### src/rtl/soundweb_tx_sequencer_if.sv
// Byte stream between the Soundweb transmit sequencer and the serial transmitter.
// The sender owns tx_data/tx_valid; the sink answers with tx_ready.
interface soundweb_tx_sequencer_if;
  logic [7:0] tx_data;
  logic       tx_valid;
  logic       tx_ready;

  modport master (
    output tx_data,
    output tx_valid,
    input  tx_ready
  );

  modport slave (
    input  tx_data,
    input  tx_valid,
    output tx_ready
  );
endinterface

### src/rtl/soundweb_tx_sequencer.sv
// Soundweb transmit sequencer: snapshots one encoded packet on a start edge,
// streams it byte by byte until the ETX terminator (or abort / buffer end),
// then reports the outcome in the status word and pulses irq for one cycle.
module soundweb_tx_sequencer #(
  parameter int         MAX_BYTES = 29,
  parameter logic [7:0] STX       = 8'h02,
  parameter logic [7:0] ETX       = 8'h03
) (
  input  logic                    clk,
  input  logic                    reset,
  input  logic [31:0]             ctl_in_i,
  input  logic [8*MAX_BYTES-1:0]  enc_packet_i,
  output logic [31:0]             status_o,
  output logic                    irq_o,
  soundweb_tx_sequencer_if.master tx_if
);

  // Byte index and count share a 5-bit field in the status word.
  localparam logic [4:0] LAST_IDX = 5'(MAX_BYTES - 1);

  typedef enum logic [1:0] {
    S_IDLE    = 2'd0,
    S_CAPTURE = 2'd1,
    S_SEND    = 2'd2,
    S_DONE    = 2'd3
  } state_e;

  state_e     state_q;
  logic       start_q;
  logic [4:0] idx_q;
  logic [4:0] count_q;
  logic       done_q;
  logic       overflow_q;
  logic       aborted_q;
  logic       dropped_q;
  logic       bad_stx_q;
  logic       irq_q;
  logic       tx_valid_q;
  logic [7:0] tx_data_q;
  logic [7:0] buf_q [MAX_BYTES];

  logic       start_edge_d;
  logic       abort_d;
  logic       busy_d;
  logic       hs_d;
  logic       etx_hit_d;
  logic       last_d;
  logic [4:0] idx_inc_d;
  logic       unused_ctl_d;

  assign start_edge_d = ctl_in_i[0] & ~start_q;
  assign abort_d      = ctl_in_i[1];
  assign busy_d       = (state_q == S_CAPTURE) || (state_q == S_SEND);
  assign hs_d         = tx_valid_q & tx_if.tx_ready;
  // tx_data_q always mirrors buf_q[idx_q] while sending.
  assign etx_hit_d    = (tx_data_q == ETX) && (idx_q != 5'd0);
  assign last_d       = (idx_q == LAST_IDX);
  assign idx_inc_d    = idx_q + 5'd1;
  assign unused_ctl_d = ^ctl_in_i[31:2];

  assign tx_if.tx_valid = tx_valid_q;
  assign tx_if.tx_data  = tx_data_q;
  assign irq_o          = irq_q;
  assign status_o       = {19'd0, count_q, 2'd0, bad_stx_q, dropped_q,
                           aborted_q, overflow_q, done_q, busy_d};

  // Packet snapshot: taken only when a start is accepted, so later encoder changes cannot leak in.
  always_ff @(posedge clk) begin
    if ((state_q == S_IDLE) && start_edge_d) begin
      for (int k = 0; k < MAX_BYTES; k++) begin
        buf_q[k] <= enc_packet_i[8*k +: 8];
      end
    end
  end

  // Sequencing FSM with registered stream, status and interrupt outputs.
  always_ff @(posedge clk or posedge reset) begin
    if (reset) begin
      state_q    <= S_IDLE;
      start_q    <= 1'b0;
      idx_q      <= 5'd0;
      count_q    <= 5'd0;
      done_q     <= 1'b0;
      overflow_q <= 1'b0;
      aborted_q  <= 1'b0;
      dropped_q  <= 1'b0;
      bad_stx_q  <= 1'b0;
      irq_q      <= 1'b0;
      tx_valid_q <= 1'b0;
      tx_data_q  <= 8'h00;
    end else begin
      start_q <= ctl_in_i[0];
      irq_q   <= 1'b0;
      // Starts arriving while a packet is in flight (including DONE) are not queued.
      if (start_edge_d && (state_q != S_IDLE)) begin
        dropped_q <= 1'b1;
      end
      case (state_q)
        S_IDLE: begin
          if (start_edge_d) begin
            idx_q      <= 5'd0;
            count_q    <= 5'd0;
            done_q     <= 1'b0;
            overflow_q <= 1'b0;
            aborted_q  <= 1'b0;
            dropped_q  <= 1'b0;
            bad_stx_q  <= 1'b0;
            state_q    <= S_CAPTURE;
          end
        end
        S_CAPTURE: begin
          if (abort_d) begin
            aborted_q <= 1'b1;
            done_q    <= 1'b1;
            irq_q     <= 1'b1;
            state_q   <= S_DONE;
          end else if (buf_q[0] != STX) begin
            bad_stx_q <= 1'b1;
            done_q    <= 1'b1;
            irq_q     <= 1'b1;
            state_q   <= S_DONE;
          end else begin
            tx_valid_q <= 1'b1;
            tx_data_q  <= buf_q[0];
            state_q    <= S_SEND;
          end
        end
        S_SEND: begin
          // The presented byte is held until accepted; abort is only looked at on acceptance.
          if (hs_d) begin
            count_q <= idx_inc_d;
            if (etx_hit_d || abort_d || last_d) begin
              if (!etx_hit_d) begin
                if (abort_d) begin
                  aborted_q <= 1'b1;
                end else begin
                  overflow_q <= 1'b1;
                end
              end
              tx_valid_q <= 1'b0;
              tx_data_q  <= 8'h00;
              done_q     <= 1'b1;
              irq_q      <= 1'b1;
              state_q    <= S_DONE;
            end else begin
              idx_q     <= idx_inc_d;
              tx_data_q <= buf_q[idx_inc_d];
            end
          end
        end
        S_DONE: begin
          state_q <= S_IDLE;
        end
        default: begin
          tx_valid_q <= 1'b0;
          tx_data_q  <= 8'h00;
          state_q    <= S_IDLE;
        end
      endcase
    end
  end

endmodule

### src/flat_wrapper.sv
// flat-port wrapper written by rule: the top's interface ports become plain ports
module soundweb_tx_sequencer_flat 
#(
  parameter int         MAX_BYTES = 29,
  parameter logic [7:0] STX       = 8'h02,
  parameter logic [7:0] ETX       = 8'h03
)
  (clk, reset, ctl_in_i, enc_packet_i, status_o, irq_o, tx_if_tx_data, tx_if_tx_valid, tx_if_tx_ready);
  soundweb_tx_sequencer_if tx_if_i ();
  input  logic clk;
  input  logic reset;
  input  logic [31:0] ctl_in_i;
  input  logic [8*MAX_BYTES-1:0] enc_packet_i;
  output logic [31:0] status_o;
  output logic irq_o;
  output wire logic [$bits(tx_if_i.tx_data)-1:0] tx_if_tx_data;
  output wire logic [$bits(tx_if_i.tx_valid)-1:0] tx_if_tx_valid;
  input wire logic [$bits(tx_if_i.tx_ready)-1:0] tx_if_tx_ready;
  assign tx_if_tx_data = tx_if_i.tx_data;
  assign tx_if_tx_valid = tx_if_i.tx_valid;
  assign tx_if_i.tx_ready = tx_if_tx_ready;
  soundweb_tx_sequencer #(.MAX_BYTES(MAX_BYTES), .STX(STX), .ETX(ETX)) u_core (.clk(clk), .reset(reset), .ctl_in_i(ctl_in_i), .enc_packet_i(enc_packet_i), .status_o(status_o), .irq_o(irq_o), .tx_if(tx_if_i));
endmodule
### config.mk
export PLATFORM = ihp-sg13g2
export DESIGN_NAME = soundweb_tx_sequencer_flat
export DESIGN_NICKNAME = d
export VERILOG_FILES = /design/src/rtl/soundweb_tx_sequencer_if.sv /design/src/rtl/soundweb_tx_sequencer.sv /design/src/flat_wrapper.sv
export SDC_FILE = /design/constraint.sdc
export NUM_CORES = 1
export LEC_CHECK = 0
export BUFFER_PORTS_ARGS = -buffer_cell sg13g2_buf_2
export CAP_MARGIN = 5
export CORE_ASPECT_RATIO = 0.6
export CORE_MARGIN = 20
export CORE_UTILIZATION = 49
export CTS_CLUSTER_DIAMETER = 200
export DETAILED_ROUTE_END_ITERATION = 7
export MAX_ROUTING_LAYER = Metal4
export PLACE_DENSITY = 0.89
export SLEW_MARGIN = 5
export SYNTH_ARGS = -nofsm -noshare
export SYNTH_HDL_FRONTEND = slang
export SYNTH_SLANG_ARGS = --single-unit
### constraint.sdc
create_clock -name clk -period 1.3 [get_ports clk]
set_input_delay 0.065 -clock clk [delete_from_list [all_inputs] [get_ports clk]]
set_output_delay 0.065 -clock clk [all_outputs]
set_load 0.01 [all_outputs]
==> results of run 1 <==
## cells in the mapped netlist, types with 4 or more instances
| cell | count |
|---|---|
| sg13g2_a21o_1 | 14 |
| sg13g2_and2_1 | 10 |
| sg13g2_nand2b_1 | 12 |
| sg13g2_nand3b_1 | 4 |
| sg13g2_a21oi_1 | 15 |
| sg13g2_nand2_1 | 34 |
| sg13g2_xnor2_1 | 5 |
| sg13g2_nor4_1 | 4 |
| sg13g2_a221oi_1 | 17 |
| sg13g2_nor2_1 | 18 |
| sg13g2_buf_1 | 76 |
| sg13g2_dfrbpq_1 | 260 |
| sg13g2_mux4_1 | 32 |
| sg13g2_nand3_1 | 9 |
| sg13g2_inv_1 | 13 |
| sg13g2_mux2_1 | 270 |
| sg13g2_or2_1 | 9 |
| sg13g2_nor2b_1 | 7 |
| sg13g2_a22oi_1 | 22 |
| sg13g2_nand4_1 | 13 |
| sg13g2_o21ai_1 | 43 |
| sg13g2_buf_2 | 14 |
| sg13g2_nor3_1 | 7 |
## flip-flops by register name, indices dropped and copies added (netlist names)
| register | count |
|---|---|
| u_core.state_q | 2 |
| u_core.count_q | 5 |
| u_core.dropped_q | 1 |
| u_core.irq_o | 1 |
| u_core.tx_if.tx_data | 8 |
| u_core.bad_stx_q | 1 |
| u_core.tx_if.tx_valid | 1 |
| u_core.buf_q | 232 |
| u_core.idx_q | 5 |
| u_core.overflow_q | 1 |
| u_core.start_q | 1 |
| u_core.aborted_q | 1 |
| u_core.done_q | 1 |
## power by group
| part | internal [mW] | switching [mW] |
|---|---|---|
| Combinational | 6.19 | 4.53 |
| Clock | 4.97 | 2.58 |
| Sequential | 16.2 | 1.77 |
## logic make-up (layout without fill, tap and decap cells)
logic type                Yosys count  after routing  synth area share, %
muxes                             302            302                 27.6
buffers and inverters             108            754                 3.76
other                               2            253               0.0655
AOI/OAI and AO/OA                 111            111                 5.37
and+or+nand+nor                   134            134                 5.36
DFF                               260            260                 57.5
xor gates and xnor gates            5              5                0.328
## metrics by stage
stage          cell area, um^2  hold slack (ns)
2_1_floorplan            24000           0.0972
3_3_place_gp             27400            0.164
3_5_place_dp             27400            0.168
4_1_cts                  33600          0.00120
5_1_grt                  33800           0.0102
6_report                 33800           0.0460
## area by class of cell
| class | instances | area share [%] |
|---|---|---|
| flip-flops and latches | 260 | 37.7 |
| clock inverters | 1 | 0.0322 |
| repair buffers | 690 | 24.9 |
| multi-input cells | 552 | 25.7 |
| tie cells | 253 | 5.43 |
| inverters | 14 | 0.242 |
| clock buffers | 49 | 6.00 |
## final timing paths
check	endpoint	slack (ns)	depth (start not counted)
worst max-delay path	u_core.tx_if.tx_data[4]	-0.29	10
worst min-delay path	u_core.aborted_q	0.05	3
worst max register to register	u_core.tx_if.tx_data[4]	-0.29	10
worst min register to register	u_core.overflow_q	0.28	2
max in group asynchronous	u_core.tx_if.tx_data[4]	0.89	3
min in group asynchronous	u_core.state_q[1]	0.28	3
## critical path: cells and delay by family (launching register included)
family	cells	cell delay [ns]
flops	1	0.20
simple gates	1	0.09
compound gates	4	0.54
buf+inv	4	0.42
mux	1	0.20
## metal layers
layer | vias to the layer above | GRT usage [%]
Metal1 | 5121 | -
Metal2 | 5344 | 33.4
Metal3 | 711 | 19.7
Metal4 | 0 | 1.28
Metal5 | - | -
## what timing repair did
action,CTS,global route
pin swaps,31,28
resized for setup,35,29
setup endpoints to repair,34,54
hold buffers,233,0
hold endpoints to repair,233,0
setup buffers,23,12
==> flow_results.xml, run 1 <==
<?xml version="1.0" encoding="UTF-8"?>
<metrics>
  <group name="placed_design">
    <metric name="dpl.hpwl" unit="um">43500</metric>
    <metric name="gp_congestion" unit="">0.728</metric>
    <metric name="placed_cells" unit="">1512</metric>
    <metric name="io_buffer_count" unit="">257</metric>
    <metric name="dp_worst_setup_slack" unit="ns">-0.226</metric>
  </group>
  <group name="cells_and_area">
    <metric name="syn_to_final_growth" unit="%">52.5</metric>
    <metric name="most-common-layout-cells" unit="">sg13g2_buf_2 (318), sg13g2_mux2_1 (269), sg13g2_dfrbpq_1 (256)</metric>
    <metric name="sequential_cell_area" unit="um^2">12700</metric>
    <metric name="antennaDiodeCount" unit="">0</metric>
    <metric name="final_layout_size_suffix_gt1_share" unit="%">24.6</metric>
    <metric name="area_of_combinational_cells_with_multiple_inputs" unit="um^2">8670</metric>
    <metric name="fillCellCount" unit="">1441</metric>
    <metric name="layout.core_utilization" unit="%">77.7</metric>
    <metric name="final_nets" unit="">2080</metric>
    <metric name="fin_cells" unit="">1819</metric>
    <metric name="layout.cells.most_common" unit="">sg13g2_buf_2</metric>
  </group>
  <group name="pwr">
    <metric name="leakagePower" unit="nW">980</metric>
    <metric name="report.power.total" unit="mW">36.2</metric>
    <metric name="ratio_of_total_power_to_cell_area" unit="nW/um^2">1070</metric>
    <metric name="maximum_vdd_drop" unit="mV">21.1</metric>
  </group>
  <group name="detailed_routing">
    <metric name="routed_wl" unit="um">69400</metric>
    <metric name="drt_first_iter_violations" unit="">1051</metric>
    <metric name="routed-via-count" unit="">11200</metric>
    <metric name="post_drt_wl_per_cell" unit="um">38.1</metric>
    <metric name="metal3_wirelength" unit="um">28000</metric>
    <metric name="metal4WireLength" unit="um">5580</metric>
    <metric name="detail_route.first_pass.iterations" unit="">5</metric>
    <metric name="vias_per_cell" unit="">6.14</metric>
    <metric name="drt_drc_violations_left" unit="">0</metric>
    <metric name="drt-metal2-wl" unit="um">35800</metric>
    <metric name="route.top_layer_used" unit="">Metal4</metric>
    <metric name="antenna_left" unit="">0</metric>
  </group>
  <group name="worst_setup_path">
    <metric name="rr_startpoint" unit="">u_core.idx_q[0]</metric>
    <metric name="category_of_the_most_critical_setup_path" unit="">reg -&gt; reg</metric>
    <metric name="crit_slowest_cell" unit="">sg13g2_dfrbpq_2</metric>
    <metric name="crit_path_max_cell_delay" unit="ns">0.20</metric>
    <metric name="critPathLaunch" unit="">u_core.idx_q[0]</metric>
    <metric name="crit_path_max_fanout" unit="">7</metric>
    <metric name="cp.required" unit="ns">1.48</metric>
    <metric name="worstSetupEndpointType" unit="">flip-flop</metric>
    <metric name="critical_path.cell_chain" unit="">buf_8, buf_1, buf_8, buf_1, mux2_1, a22oi_1, nand2_1, a22oi_1, o21ai_1, a21o_1</metric>
    <metric name="cp_data_arrival_time" unit="ns">1.77</metric>
    <metric name="critical_path.startpoint_type" unit="">flip-flop</metric>
  </group>
  <group name="logic_synthesis">
    <metric name="synth_seq_area_share" unit="%">57.5</metric>
    <metric name="postSynthCellCount" unit="">922</metric>
    <metric name="synth.avg_cell_area" unit="um^2">24.0</metric>
    <metric name="yosys-top-cells-area" unit="">sg13g2_dfrbpq_1 (57%), sg13g2_mux2_1 (22%), sg13g2_mux4_1 (5.5%)</metric>
    <metric name="synth_largest_type_area_fraction" unit="%">57.5</metric>
    <metric name="netlist_area" unit="um^2">22200</metric>
    <metric name="synth_ff_type" unit="">sg13g2_dfrbpq_1</metric>
    <metric name="synth_cell_types" unit="">33</metric>
    <metric name="yosysWarnings" unit="">4</metric>
    <metric name="synth_largest_area_cell" unit="">sg13g2_dfrbpq_1</metric>
    <metric name="yosys_register_bits" unit="">260</metric>
  </group>
  <group name="clock_network">
    <metric name="ctsHtreeMaxLevel" unit="">3</metric>
    <metric name="worst_skew_pair.late_latency" unit="ns">0.31</metric>
    <metric name="cts_made_buffers" unit="">42</metric>
    <metric name="cts.path.max_buffers" unit="">3</metric>
    <metric name="cts_tree" unit="">built</metric>
    <metric name="clkSinkCount" unit="">260</metric>
    <metric name="worst_setup_hold_path_clk_slew" unit="ns">0.03</metric>
    <metric name="cts.root.buffer_cell" unit="">sg13g2_buf_8</metric>
  </group>
  <group name="timing">
    <metric name="finalSetupViolations" unit="">16</metric>
    <metric name="fin_skew" unit="ns">0.0143</metric>
    <metric name="worstMarginPinSlew" unit="ns">0.323</metric>
    <metric name="grt_setup_unrepaired" unit="">true</metric>
    <metric name="share_of_the_clock_period_used_by_the_worst_path" unit="%">122</metric>
    <metric name="report.final.hold_viol_count" unit="">0</metric>
    <metric name="max-slew-margin-rel" unit="%">87.1</metric>
    <metric name="min_period" unit="ns">1.59</metric>
    <metric name="post-route-worst-setup-slack" unit="ns">-0.288</metric>
    <metric name="number_of_max_fanout_violations_in_the_final_report" unit="">0</metric>
    <metric name="max_freq" unit="GHz">0.630</metric>
    <metric name="number_of_max_slew_violations_in_the_final_report" unit="">0</metric>
    <metric name="tns" unit="ns">-3.31</metric>
  </group>
  <group name="job">
    <metric name="maxCapViolCount" unit="">0</metric>
  </group>
  <group name="die">
    <metric name="placement_rows" unit="">42</metric>
    <metric name="die-width" unit="um">315</metric>
    <metric name="num_tap_cells" unit="">0</metric>
    <metric name="die-height" unit="um">205</metric>
    <metric name="floorplan.initialDensity" unit="%">50.9</metric>
    <metric name="i_o_pins" unit="">309</metric>
    <metric name="core_area" unit="um^2">43500</metric>
    <metric name="die_area" unit="um^2">64400</metric>
  </group>
  <group name="global_route">
    <metric name="antenna_found_initial" unit="">0</metric>
    <metric name="overflow" unit="">0</metric>
    <metric name="grt_usage" unit="%">18.3</metric>
    <metric name="grt_max_degree" unit="">9</metric>
    <metric name="grt_pass1_wl" unit="um">95900</metric>
    <metric name="via_count_of_the_first_global_routing_pass" unit="">11500</metric>
  </group>
  <group name="worst_hold_path">
    <metric name="worst_hold_path_type" unit="">in -&gt; reg</metric>
    <metric name="worst_hold_startpoint" unit="">ctl_in_i[1]</metric>
  </group>
  <group name="outcome">
    <metric name="failing_checks" unit="">negative setup slack</metric>
    <metric name="status" unit="">finished, violations left</metric>
  </group>
</metrics>
No activity file was read; power rests on OpenSTA's default activity.
==> run 2, diff against run 1 <==
--- a/config.mk
+++ b/config.mk
@@ -12,6 +12,7 @@
 export CORE_UTILIZATION = 49
 export CTS_CLUSTER_DIAMETER = 200
 export DETAILED_ROUTE_END_ITERATION = 7
+export GPL_TIMING_DRIVEN = 0
 export MAX_ROUTING_LAYER = Metal4
 export PLACE_DENSITY = 0.89
 export SLEW_MARGIN = 5
==> run 2 against run 1 <==
  * The flow still finishes with violations (negative setup slack)
  * Wire length grew 17%
  * Clock power grew 1%
  * Combinational power grew 21%
  * Critical endpoint is now u_core.tx_if.tx_data[0]
  * Largest cell class unchanged
  * Largest power group unchanged
  * Highest routed layer unchanged
==> flow_results.xml, run 2 (synthesis gave the netlist of run 1 again) <==
<?xml version="1.0" encoding="UTF-8"?>
<metrics>
  <group name="timing">
    <metric name="max_freq" unit="GHz">0.560</metric>
    <metric name="finalSetupViolations" unit="">121</metric>
    <metric name="worstMarginPinSlew" unit="ns">0.424</metric>
    <metric name="number_of_max_slew_violations_in_the_final_report" unit="">0</metric>
    <metric name="post_route_hold_slack" unit="ns">0.118</metric>
    <metric name="number_of_max_fanout_violations_in_the_final_report" unit="">0</metric>
    <metric name="tns" unit="ns">-7.31</metric>
    <metric name="grt_setup_unrepaired" unit="">true</metric>
    <metric name="share_of_the_clock_period_used_by_the_worst_path" unit="%">137</metric>
    <metric name="fin_skew" unit="ns">0.0165</metric>
    <metric name="max-slew-margin-rel" unit="%">83.1</metric>
    <metric name="report.final.hold_viol_count" unit="">0</metric>
    <metric name="min_period" unit="ns">1.78</metric>
    <metric name="post-route-worst-setup-slack" unit="ns">-0.485</metric>
  </group>
  <group name="die">
    <metric name="die_area" unit="um^2">64400</metric>
    <metric name="die-height" unit="um">205</metric>
    <metric name="die-width" unit="um">315</metric>
    <metric name="floorplan.initialDensity" unit="%">50.9</metric>
    <metric name="placement_rows" unit="">42</metric>
    <metric name="core_area" unit="um^2">43500</metric>
    <metric name="i_o_pins" unit="">309</metric>
    <metric name="num_tap_cells" unit="">0</metric>
  </group>
  <group name="clock_network">
    <metric name="ctsHtreeMaxLevel" unit="">3</metric>
    <metric name="worst_setup_hold_path_clk_slew" unit="ns">0.03</metric>
    <metric name="cts_made_buffers" unit="">42</metric>
    <metric name="clkSinkCount" unit="">260</metric>
    <metric name="cts.path.max_buffers" unit="">3</metric>
    <metric name="worst_skew_pair.late_latency" unit="ns">0.32</metric>
    <metric name="cts_tree" unit="">built</metric>
    <metric name="cts.root.buffer_cell" unit="">sg13g2_buf_8</metric>
  </group>
  <group name="worst_setup_path">
    <metric name="critPathLaunch" unit="">u_core.idx_q[2]</metric>
    <metric name="critical_path.startpoint_type" unit="">flip-flop</metric>
    <metric name="reg2reg_slack" unit="ns">-0.48</metric>
    <metric name="crit_path_max_fanout" unit="">7</metric>
    <metric name="worst-r2r-cell-count" unit="">10</metric>
    <metric name="rr_startpoint" unit="">u_core.idx_q[2]</metric>
    <metric name="worstSetupEndpointType" unit="">flip-flop</metric>
    <metric name="category_of_the_most_critical_setup_path" unit="">reg -&gt; reg</metric>
    <metric name="reg2reg_to" unit="">u_core.tx_if.tx_data[0]</metric>
    <metric name="cp.required" unit="ns">1.49</metric>
    <metric name="cp_data_arrival_time" unit="ns">1.97</metric>
  </group>
  <group name="placed_design">
    <metric name="io_buffer_count" unit="">256</metric>
    <metric name="dpl.hpwl" unit="um">48400</metric>
    <metric name="placed_cells" unit="">1489</metric>
    <metric name="gp_congestion" unit="">0.719</metric>
  </group>
  <group name="detailed_routing">
    <metric name="drt_drc_violations_left" unit="">0</metric>
    <metric name="routed_wl" unit="um">81100</metric>
    <metric name="post_drt_wl_per_cell" unit="um">44.2</metric>
    <metric name="antenna_left" unit="">0</metric>
    <metric name="vias_per_cell" unit="">6.54</metric>
    <metric name="drt_first_iter_violations" unit="">1388</metric>
    <metric name="drt-metal2-wl" unit="um">39100</metric>
    <metric name="detail_route.first_pass.iterations" unit="">8</metric>
    <metric name="metal4WireLength" unit="um">8780</metric>
    <metric name="routed-via-count" unit="">12000</metric>
    <metric name="metal3_wirelength" unit="um">33200</metric>
  </group>
  <group name="pwr">
    <metric name="leakagePower" unit="nW">947</metric>
    <metric name="ratio_of_total_power_to_cell_area" unit="nW/um^2">1090</metric>
    <metric name="maximum_vdd_drop" unit="mV">14.7</metric>
  </group>
  <group name="job">
    <metric name="maxCapViolCount" unit="">0</metric>
  </group>
  <group name="global_route">
    <metric name="grt_pass1_wl" unit="um">106000</metric>
    <metric name="antenna_found_initial" unit="">0</metric>
    <metric name="overflow" unit="">0</metric>
    <metric name="grt_max_degree" unit="">9</metric>
    <metric name="via_count_of_the_first_global_routing_pass" unit="">11800</metric>
    <metric name="grt_usage" unit="%">20.7</metric>
  </group>
  <group name="cells_and_area">
    <metric name="fillCellCount" unit="">1300</metric>
    <metric name="largest_register_ff_count" unit="">232</metric>
    <metric name="most-common-layout-cells" unit="">sg13g2_buf_2 (284), sg13g2_mux2_1 (269), sg13g2_dfrbpq_1 (257)</metric>
    <metric name="area_of_combinational_cells_with_multiple_inputs" unit="um^2">8730</metric>
    <metric name="max_flop_register" unit="">u_core.buf_q</metric>
    <metric name="final_nets" unit="">2097</metric>
    <metric name="fin_cells" unit="">1836</metric>
    <metric name="syn_to_final_growth" unit="%">59.0</metric>
    <metric name="layout.cells.most_common" unit="">sg13g2_buf_2</metric>
    <metric name="sequential_cell_area" unit="um^2">12700</metric>
    <metric name="antennaDiodeCount" unit="">0</metric>
    <metric name="final_layout_size_suffix_gt1_share" unit="%">26.0</metric>
  </group>
  <group name="worst_hold_path">
    <metric name="hold-path-endpoint" unit="">u_core.aborted_q</metric>
    <metric name="worst_hold_startpoint" unit="">ctl_in_i[1]</metric>
    <metric name="worst_hold_path_type" unit="">in -&gt; reg</metric>
    <metric name="hold_depth" unit="">3</metric>
  </group>
  <group name="outcome">
    <metric name="status" unit="">finished, violations left</metric>
    <metric name="failing_checks" unit="">negative setup slack</metric>
  </group>
</metrics>
==> run 2: timing repair <==
item / in CTS / in global routing
pin swaps: 41 / 38
resized for setup: 255 / 64
endpoints found under the setup margin: 250 / 203
hold buffers: 233 / 0
setup buffers: 41 / 33
hold endpoints to repair: 233 / 0
==> run 2: critical path, cell delays in order, from the launching register on <==
cell             delay [ns]
sg13g2_dfrbpq_2        0.20
sg13g2_buf_8           0.08
sg13g2_buf_2           0.10
sg13g2_buf_8           0.09
sg13g2_buf_1           0.09
sg13g2_nand3_1         0.18
sg13g2_nor2_2          0.27
sg13g2_a21o_1          0.18
sg13g2_a221oi_1        0.06
sg13g2_nor4_2          0.26
sg13g2_a21o_1          0.15
==> run 2: how the worst max path moves through the flow <==
stage | endpoint | slack, ns | depth (start not counted)
2_1_floorplan | u_core.tx_if.tx_data[4] | -0.003 | 7
3_3_place_gp | u_core.tx_if.tx_data[5] | -0.55 | 8
3_5_place_dp | u_core.tx_if.tx_data[6] | -1.32 | 11
4_1_cts | u_core.tx_if.tx_data[5] | -0.17 | 11
5_1_grt | u_core.tx_if.tx_data[0] | -0.48 | 10
6_report | u_core.tx_if.tx_data[0] | -0.48 | 10
==> run 2: cell type report <==
cell class                      count  area share [%]
Inverter                           14           0.232
Multi-Input combinational cell    552            24.8
Clock inverter                      1          0.0309
Clock buffer                       49            5.75
Timing Repair Buffer              614            23.8
Tie cell                          253            5.21
Sequential cell                   260            36.2
Buffer                             93            4.00
==> run 2: stage by stage <==
stage	area, um^2	utilization [%]	total power, mW	setup slack [ns]
4_1_cts	34600	79.5	36.3	-0.172
5_1_grt	35200	81.0	39.3	-0.481
6_report	35200	81.0	38.5	-0.485
3_5_place_dp	26700	61.4	26.6	-1.32
3_3_place_gp	26300	60.4	25.9	-0.552
2_1_floorplan	24000	-	23.4	-0.00292
==> run 2: power breakdown <==
group,total (mW),switching (mW),internal [mW]
clock network,7.63,2.66,4.97
logic,12.9,5.57,7.34
registers,18.0,1.78,16.2
total,38.5,10.0,28.5
==> run 2: layer usage <==
layer   up-vias  share of wire (%)  global-route usage, %
Metal1     5159                  -                      -
Metal2     5873                 48                   36.4
Metal3      982                 41                   22.4
Metal4        0                 11                   2.92
Metal5        -                  0                      -
==> run 3, diff against run 2 <==
--- a/config.mk
+++ b/config.mk
@@ -5,6 +5,7 @@
 export SDC_FILE = /design/constraint.sdc
 export NUM_CORES = 1
 export LEC_CHECK = 0
+export ABC_AREA = 1
 export BUFFER_PORTS_ARGS = -buffer_cell sg13g2_buf_2
 export CAP_MARGIN = 5
 export CORE_ASPECT_RATIO = 0.6
==> run 3 against run 2 <==
  * The run still ends with negative setup slack unresolved
  * Critical path depth up 3
  * Global-route usage up 0.97 points
  * First-iteration DRC count up 6.8%
  * Synthesized cell count up 38%
  * Sequential cell count unchanged
  * Synthesized area up 2.5%
  * Power up 2.7%
  * Highest routed layer unchanged
  * Fmax up 10%
==> flow_results.xml, run 3 <==
<?xml version="1.0" encoding="UTF-8"?>
<metrics>
  <group name="clock_network">
    <metric name="worst_skew_pair.late_latency" unit="ns">0.27</metric>
    <metric name="ctsHtreeMaxLevel" unit="">3</metric>
    <metric name="worst_setup_hold_path_clk_slew" unit="ns">0.03</metric>
    <metric name="cts.root.buffer_cell" unit="">sg13g2_buf_16</metric>
    <metric name="clkSinkCount" unit="">260</metric>
    <metric name="cts_made_buffers" unit="">42</metric>
    <metric name="cts_tree" unit="">built</metric>
    <metric name="cts.path.max_buffers" unit="">3</metric>
  </group>
  <group name="logic_synthesis">
    <metric name="synth_largest_type_area_fraction" unit="%">56.1</metric>
    <metric name="synth-compound-area-share" unit="%">2.99</metric>
    <metric name="synth_largest_area_cell" unit="">sg13g2_dfrbpq_1</metric>
    <metric name="synth_cell_types" unit="">26</metric>
    <metric name="muxShareOfSynthArea" unit="%">16.4</metric>
    <metric name="yosys_register_bits" unit="">260</metric>
    <metric name="netlist_area" unit="um^2">22700</metric>
    <metric name="ys_top_cells_by_count" unit="">sg13g2_nand2_1 (323), sg13g2_dfrbpq_1 (260), sg13g2_mux2_1 (205), sg13g2_nor2_1 (109), sg13g2_nand3_1 (86)</metric>
    <metric name="leading_cell_type_by_number_of_instances_after_synthesis" unit="">sg13g2_nand2_1</metric>
    <metric name="yosysWarnings" unit="">4</metric>
    <metric name="synth_seq_area_share" unit="%">56.1</metric>
    <metric name="postSynthCellCount" unit="">1270</metric>
    <metric name="synthXorXnorAreaFrac" unit="%">0.128</metric>
    <metric name="synth.avg_cell_area" unit="um^2">17.9</metric>
    <metric name="yosys-top-cells-area" unit="">sg13g2_dfrbpq_1 (56%), sg13g2_mux2_1 (16%), sg13g2_nand2_1 (10%)</metric>
    <metric name="synth_ff_type" unit="">sg13g2_dfrbpq_1</metric>
    <metric name="synth-simple-area-share" unit="%">19.7</metric>
    <metric name="synth_comb_area_leader" unit="">simple AND/OR/NAND/NOR gates</metric>
  </group>
  <group name="timing">
    <metric name="min_period" unit="ns">1.62</metric>
    <metric name="report.final.hold_viol_count" unit="">0</metric>
    <metric name="number_of_max_slew_violations_in_the_final_report" unit="">0</metric>
    <metric name="finalSetupViolations" unit="">49</metric>
    <metric name="max_freq" unit="GHz">0.616</metric>
    <metric name="post_route_hold_slack" unit="ns">0.0228</metric>
    <metric name="max-slew-margin-rel" unit="%">87.7</metric>
    <metric name="number_of_max_fanout_violations_in_the_final_report" unit="">0</metric>
    <metric name="share_of_the_clock_period_used_by_the_worst_path" unit="%">125</metric>
    <metric name="grt_setup_unrepaired" unit="">true</metric>
    <metric name="post-route-worst-setup-slack" unit="ns">-0.323</metric>
    <metric name="tns" unit="ns">-3.19</metric>
    <metric name="fin_skew" unit="ns">0.0127</metric>
    <metric name="worstMarginPinSlew" unit="ns">0.309</metric>
  </group>
  <group name="global_route">
    <metric name="antenna_found_initial" unit="">0</metric>
    <metric name="grt_pass1_wl" unit="um">114000</metric>
    <metric name="grt_usage" unit="%">21.7</metric>
    <metric name="overflow" unit="">0</metric>
    <metric name="via_count_of_the_first_global_routing_pass" unit="">13200</metric>
    <metric name="grt_max_degree" unit="">9</metric>
  </group>
  <group name="worst_setup_path">
    <metric name="category_of_the_most_critical_setup_path" unit="">reg -&gt; reg</metric>
    <metric name="critical_path.startpoint_type" unit="">flip-flop</metric>
    <metric name="cp_data_arrival_time" unit="ns">1.77</metric>
    <metric name="cp.required" unit="ns">1.45</metric>
    <metric name="crit_path_max_fanout" unit="">8</metric>
    <metric name="worstSetupEndpointType" unit="">flip-flop</metric>
  </group>
  <group name="cells_and_area">
    <metric name="finish.instance_area" unit="um^2">36100</metric>
    <metric name="most-common-layout-cells" unit="">sg13g2_buf_2 (295), sg13g2_nand2_1 (258), sg13g2_dfrbpq_1 (256)</metric>
    <metric name="fin_cells" unit="">2189</metric>
    <metric name="largest_register_ff_count" unit="">232</metric>
    <metric name="final_layout_size_suffix_gt1_share" unit="%">26.1</metric>
    <metric name="final_nets" unit="">2450</metric>
    <metric name="max_flop_register" unit="">u_core.buf_q</metric>
    <metric name="layout.cells.most_common" unit="">sg13g2_buf_2</metric>
    <metric name="layout.core_utilization" unit="%">80.0</metric>
    <metric name="fillCellCount" unit="">1355</metric>
    <metric name="antennaDiodeCount" unit="">0</metric>
    <metric name="syn_to_final_growth" unit="%">58.8</metric>
  </group>
  <group name="detailed_routing">
    <metric name="routed_wl" unit="um">86600</metric>
    <metric name="post_drt_wl_per_cell" unit="um">39.6</metric>
    <metric name="drt_drc_violations_left" unit="">0</metric>
    <metric name="vias_per_cell" unit="">6.33</metric>
    <metric name="routed-via-count" unit="">13900</metric>
    <metric name="detail_route.first_pass.iterations" unit="">5</metric>
    <metric name="drt_first_iter_violations" unit="">1483</metric>
    <metric name="antenna_left" unit="">0</metric>
  </group>
  <group name="placed_design">
    <metric name="io_buffer_count" unit="">257</metric>
    <metric name="placed_cells" unit="">1848</metric>
    <metric name="dp_worst_setup_slack" unit="ns">-0.765</metric>
    <metric name="dpl.hpwl" unit="um">51000</metric>
    <metric name="placement.cell_area" unit="um^2">27400</metric>
    <metric name="gp_congestion" unit="">0.723</metric>
  </group>
  <group name="die">
    <metric name="die-width" unit="um">318</metric>
    <metric name="floorplan.initialDensity" unit="%">50.4</metric>
    <metric name="num_tap_cells" unit="">0</metric>
    <metric name="die-height" unit="um">207</metric>
    <metric name="i_o_pins" unit="">309</metric>
    <metric name="placement_rows" unit="">43</metric>
    <metric name="core_area" unit="um^2">45100</metric>
    <metric name="die_area" unit="um^2">65700</metric>
  </group>
  <group name="outcome">
    <metric name="status" unit="">finished, violations left</metric>
    <metric name="failing_checks" unit="">negative setup slack</metric>
  </group>
  <group name="pwr">
    <metric name="maximum_vdd_drop" unit="mV">16.9</metric>
    <metric name="leakagePower" unit="nW">1010</metric>
    <metric name="ratio_of_total_power_to_cell_area" unit="nW/um^2">1100</metric>
    <metric name="report.power.total" unit="mW">39.5</metric>
  </group>
  <group name="worst_hold_path">
    <metric name="worst_hold_path_type" unit="">in -&gt; reg</metric>
  </group>
  <group name="job">
    <metric name="maxCapViolCount" unit="">0</metric>
  </group>
</metrics>
[run 3: cell types whose count changed in the layout (fill, tap and decap cells not counted), moves of 14 or more]
cell and change:
sg13g2_mux4_1 -32, sg13g2_nand3_1 +77, sg13g2_nand2_2 +63, sg13g2_a21oi_1 +24, sg13g2_nor2b_1 +30, sg13g2_nor2_2 +30
sg13g2_a221oi_1 -17, sg13g2_a22oi_1 -21, sg13g2_nand2_1 +230, sg13g2_mux2_1 -64, sg13g2_buf_8 -14, sg13g2_inv_1 +37
sg13g2_o21ai_1 -14, sg13g2_nor2_1 +62
[run 3: path summary, 6_finish.rpt]
path                       cells past startpoint  slack (ns)               from                      end
setup / recovery                              13       -0.32    u_core.idx_q[0]  u_core.tx_if.tx_data[2]
hold / removal                                 2        0.02  enc_packet_i[175]      u_core.buf_q[21][7]
setup reg to reg                              13       -0.32    u_core.idx_q[0]  u_core.tx_if.tx_data[2]
hold reg to reg                                2        0.30  u_core.overflow_q        u_core.overflow_q
max in group asynchronous                      4        0.69              reset            u_core.done_q
min in group asynchronous                      3        0.25              reset  u_core.tx_if.tx_data[5]
[run 3: logic make-up after synthesis]
family                 Yosys count
flip-flops                     260
multiplexers                   205
AO/OA/AOI/OAI                   73
buffers and inverters          150
XOR/XNOR                         2
other                            2
AND/OR/NAND/NOR                578
[run 3: layout make-up]
type                       instances  area (um^2)  area share, %
tie                              253         1840           5.09
sequential                       260        12700           35.3
clock buffer                      49         2220           6.16
timing repair buffer             620         8300           23.0
clock inverter                     1         10.9         0.0302
buffer                            93         1300           3.60
multi-input combinational        858         9330           25.9
inverter                          55          334          0.926
[run 3: worst max-delay path, cell delays in order, from the launching register on]
cell             delay, ns
sg13g2_dfrbpq_2       0.19
sg13g2_buf_8          0.10
sg13g2_buf_2          0.10
sg13g2_buf_4          0.11
sg13g2_buf_8          0.09
sg13g2_buf_8          0.10
sg13g2_nand3_1        0.06
sg13g2_nand2_1        0.07
sg13g2_nor2_2         0.11
sg13g2_nand2_1        0.13
sg13g2_nand3_1        0.10
sg13g2_nand3_1        0.20
sg13g2_nand3_1        0.08
sg13g2_nand2_1        0.06
[run 3: where the power goes]
group,switching [mW],internal [mW]
logic,6.97,6.59
registers,1.71,16.0
clock network,2.78,5.49
total,11.5,28.1
[run 3: repair_timing]
action                                 4_1_cts  5_1_grt
pin swaps                                   43       41
setup endpoints to repair                  219      193
endpoints found under the hold margin      229        0
hold buffers                               229        0
setup buffers                               39       28
gates resized for setup                    280      116
gates cloned                                 0        0
[run 3: metal layers]
| metal | wire length, um | vias to the layer above | global-route usage [%] |
|---|---|---|---|
| Metal3 | 35100 | 1245 | 23.0 |
| Metal5 | 0 | - | - |
| Metal2 | 41800 | 6688 | 39.7 |
| Metal4 | 9650 | 0 | 2.03 |
| Metal1 | - | 5931 | - |
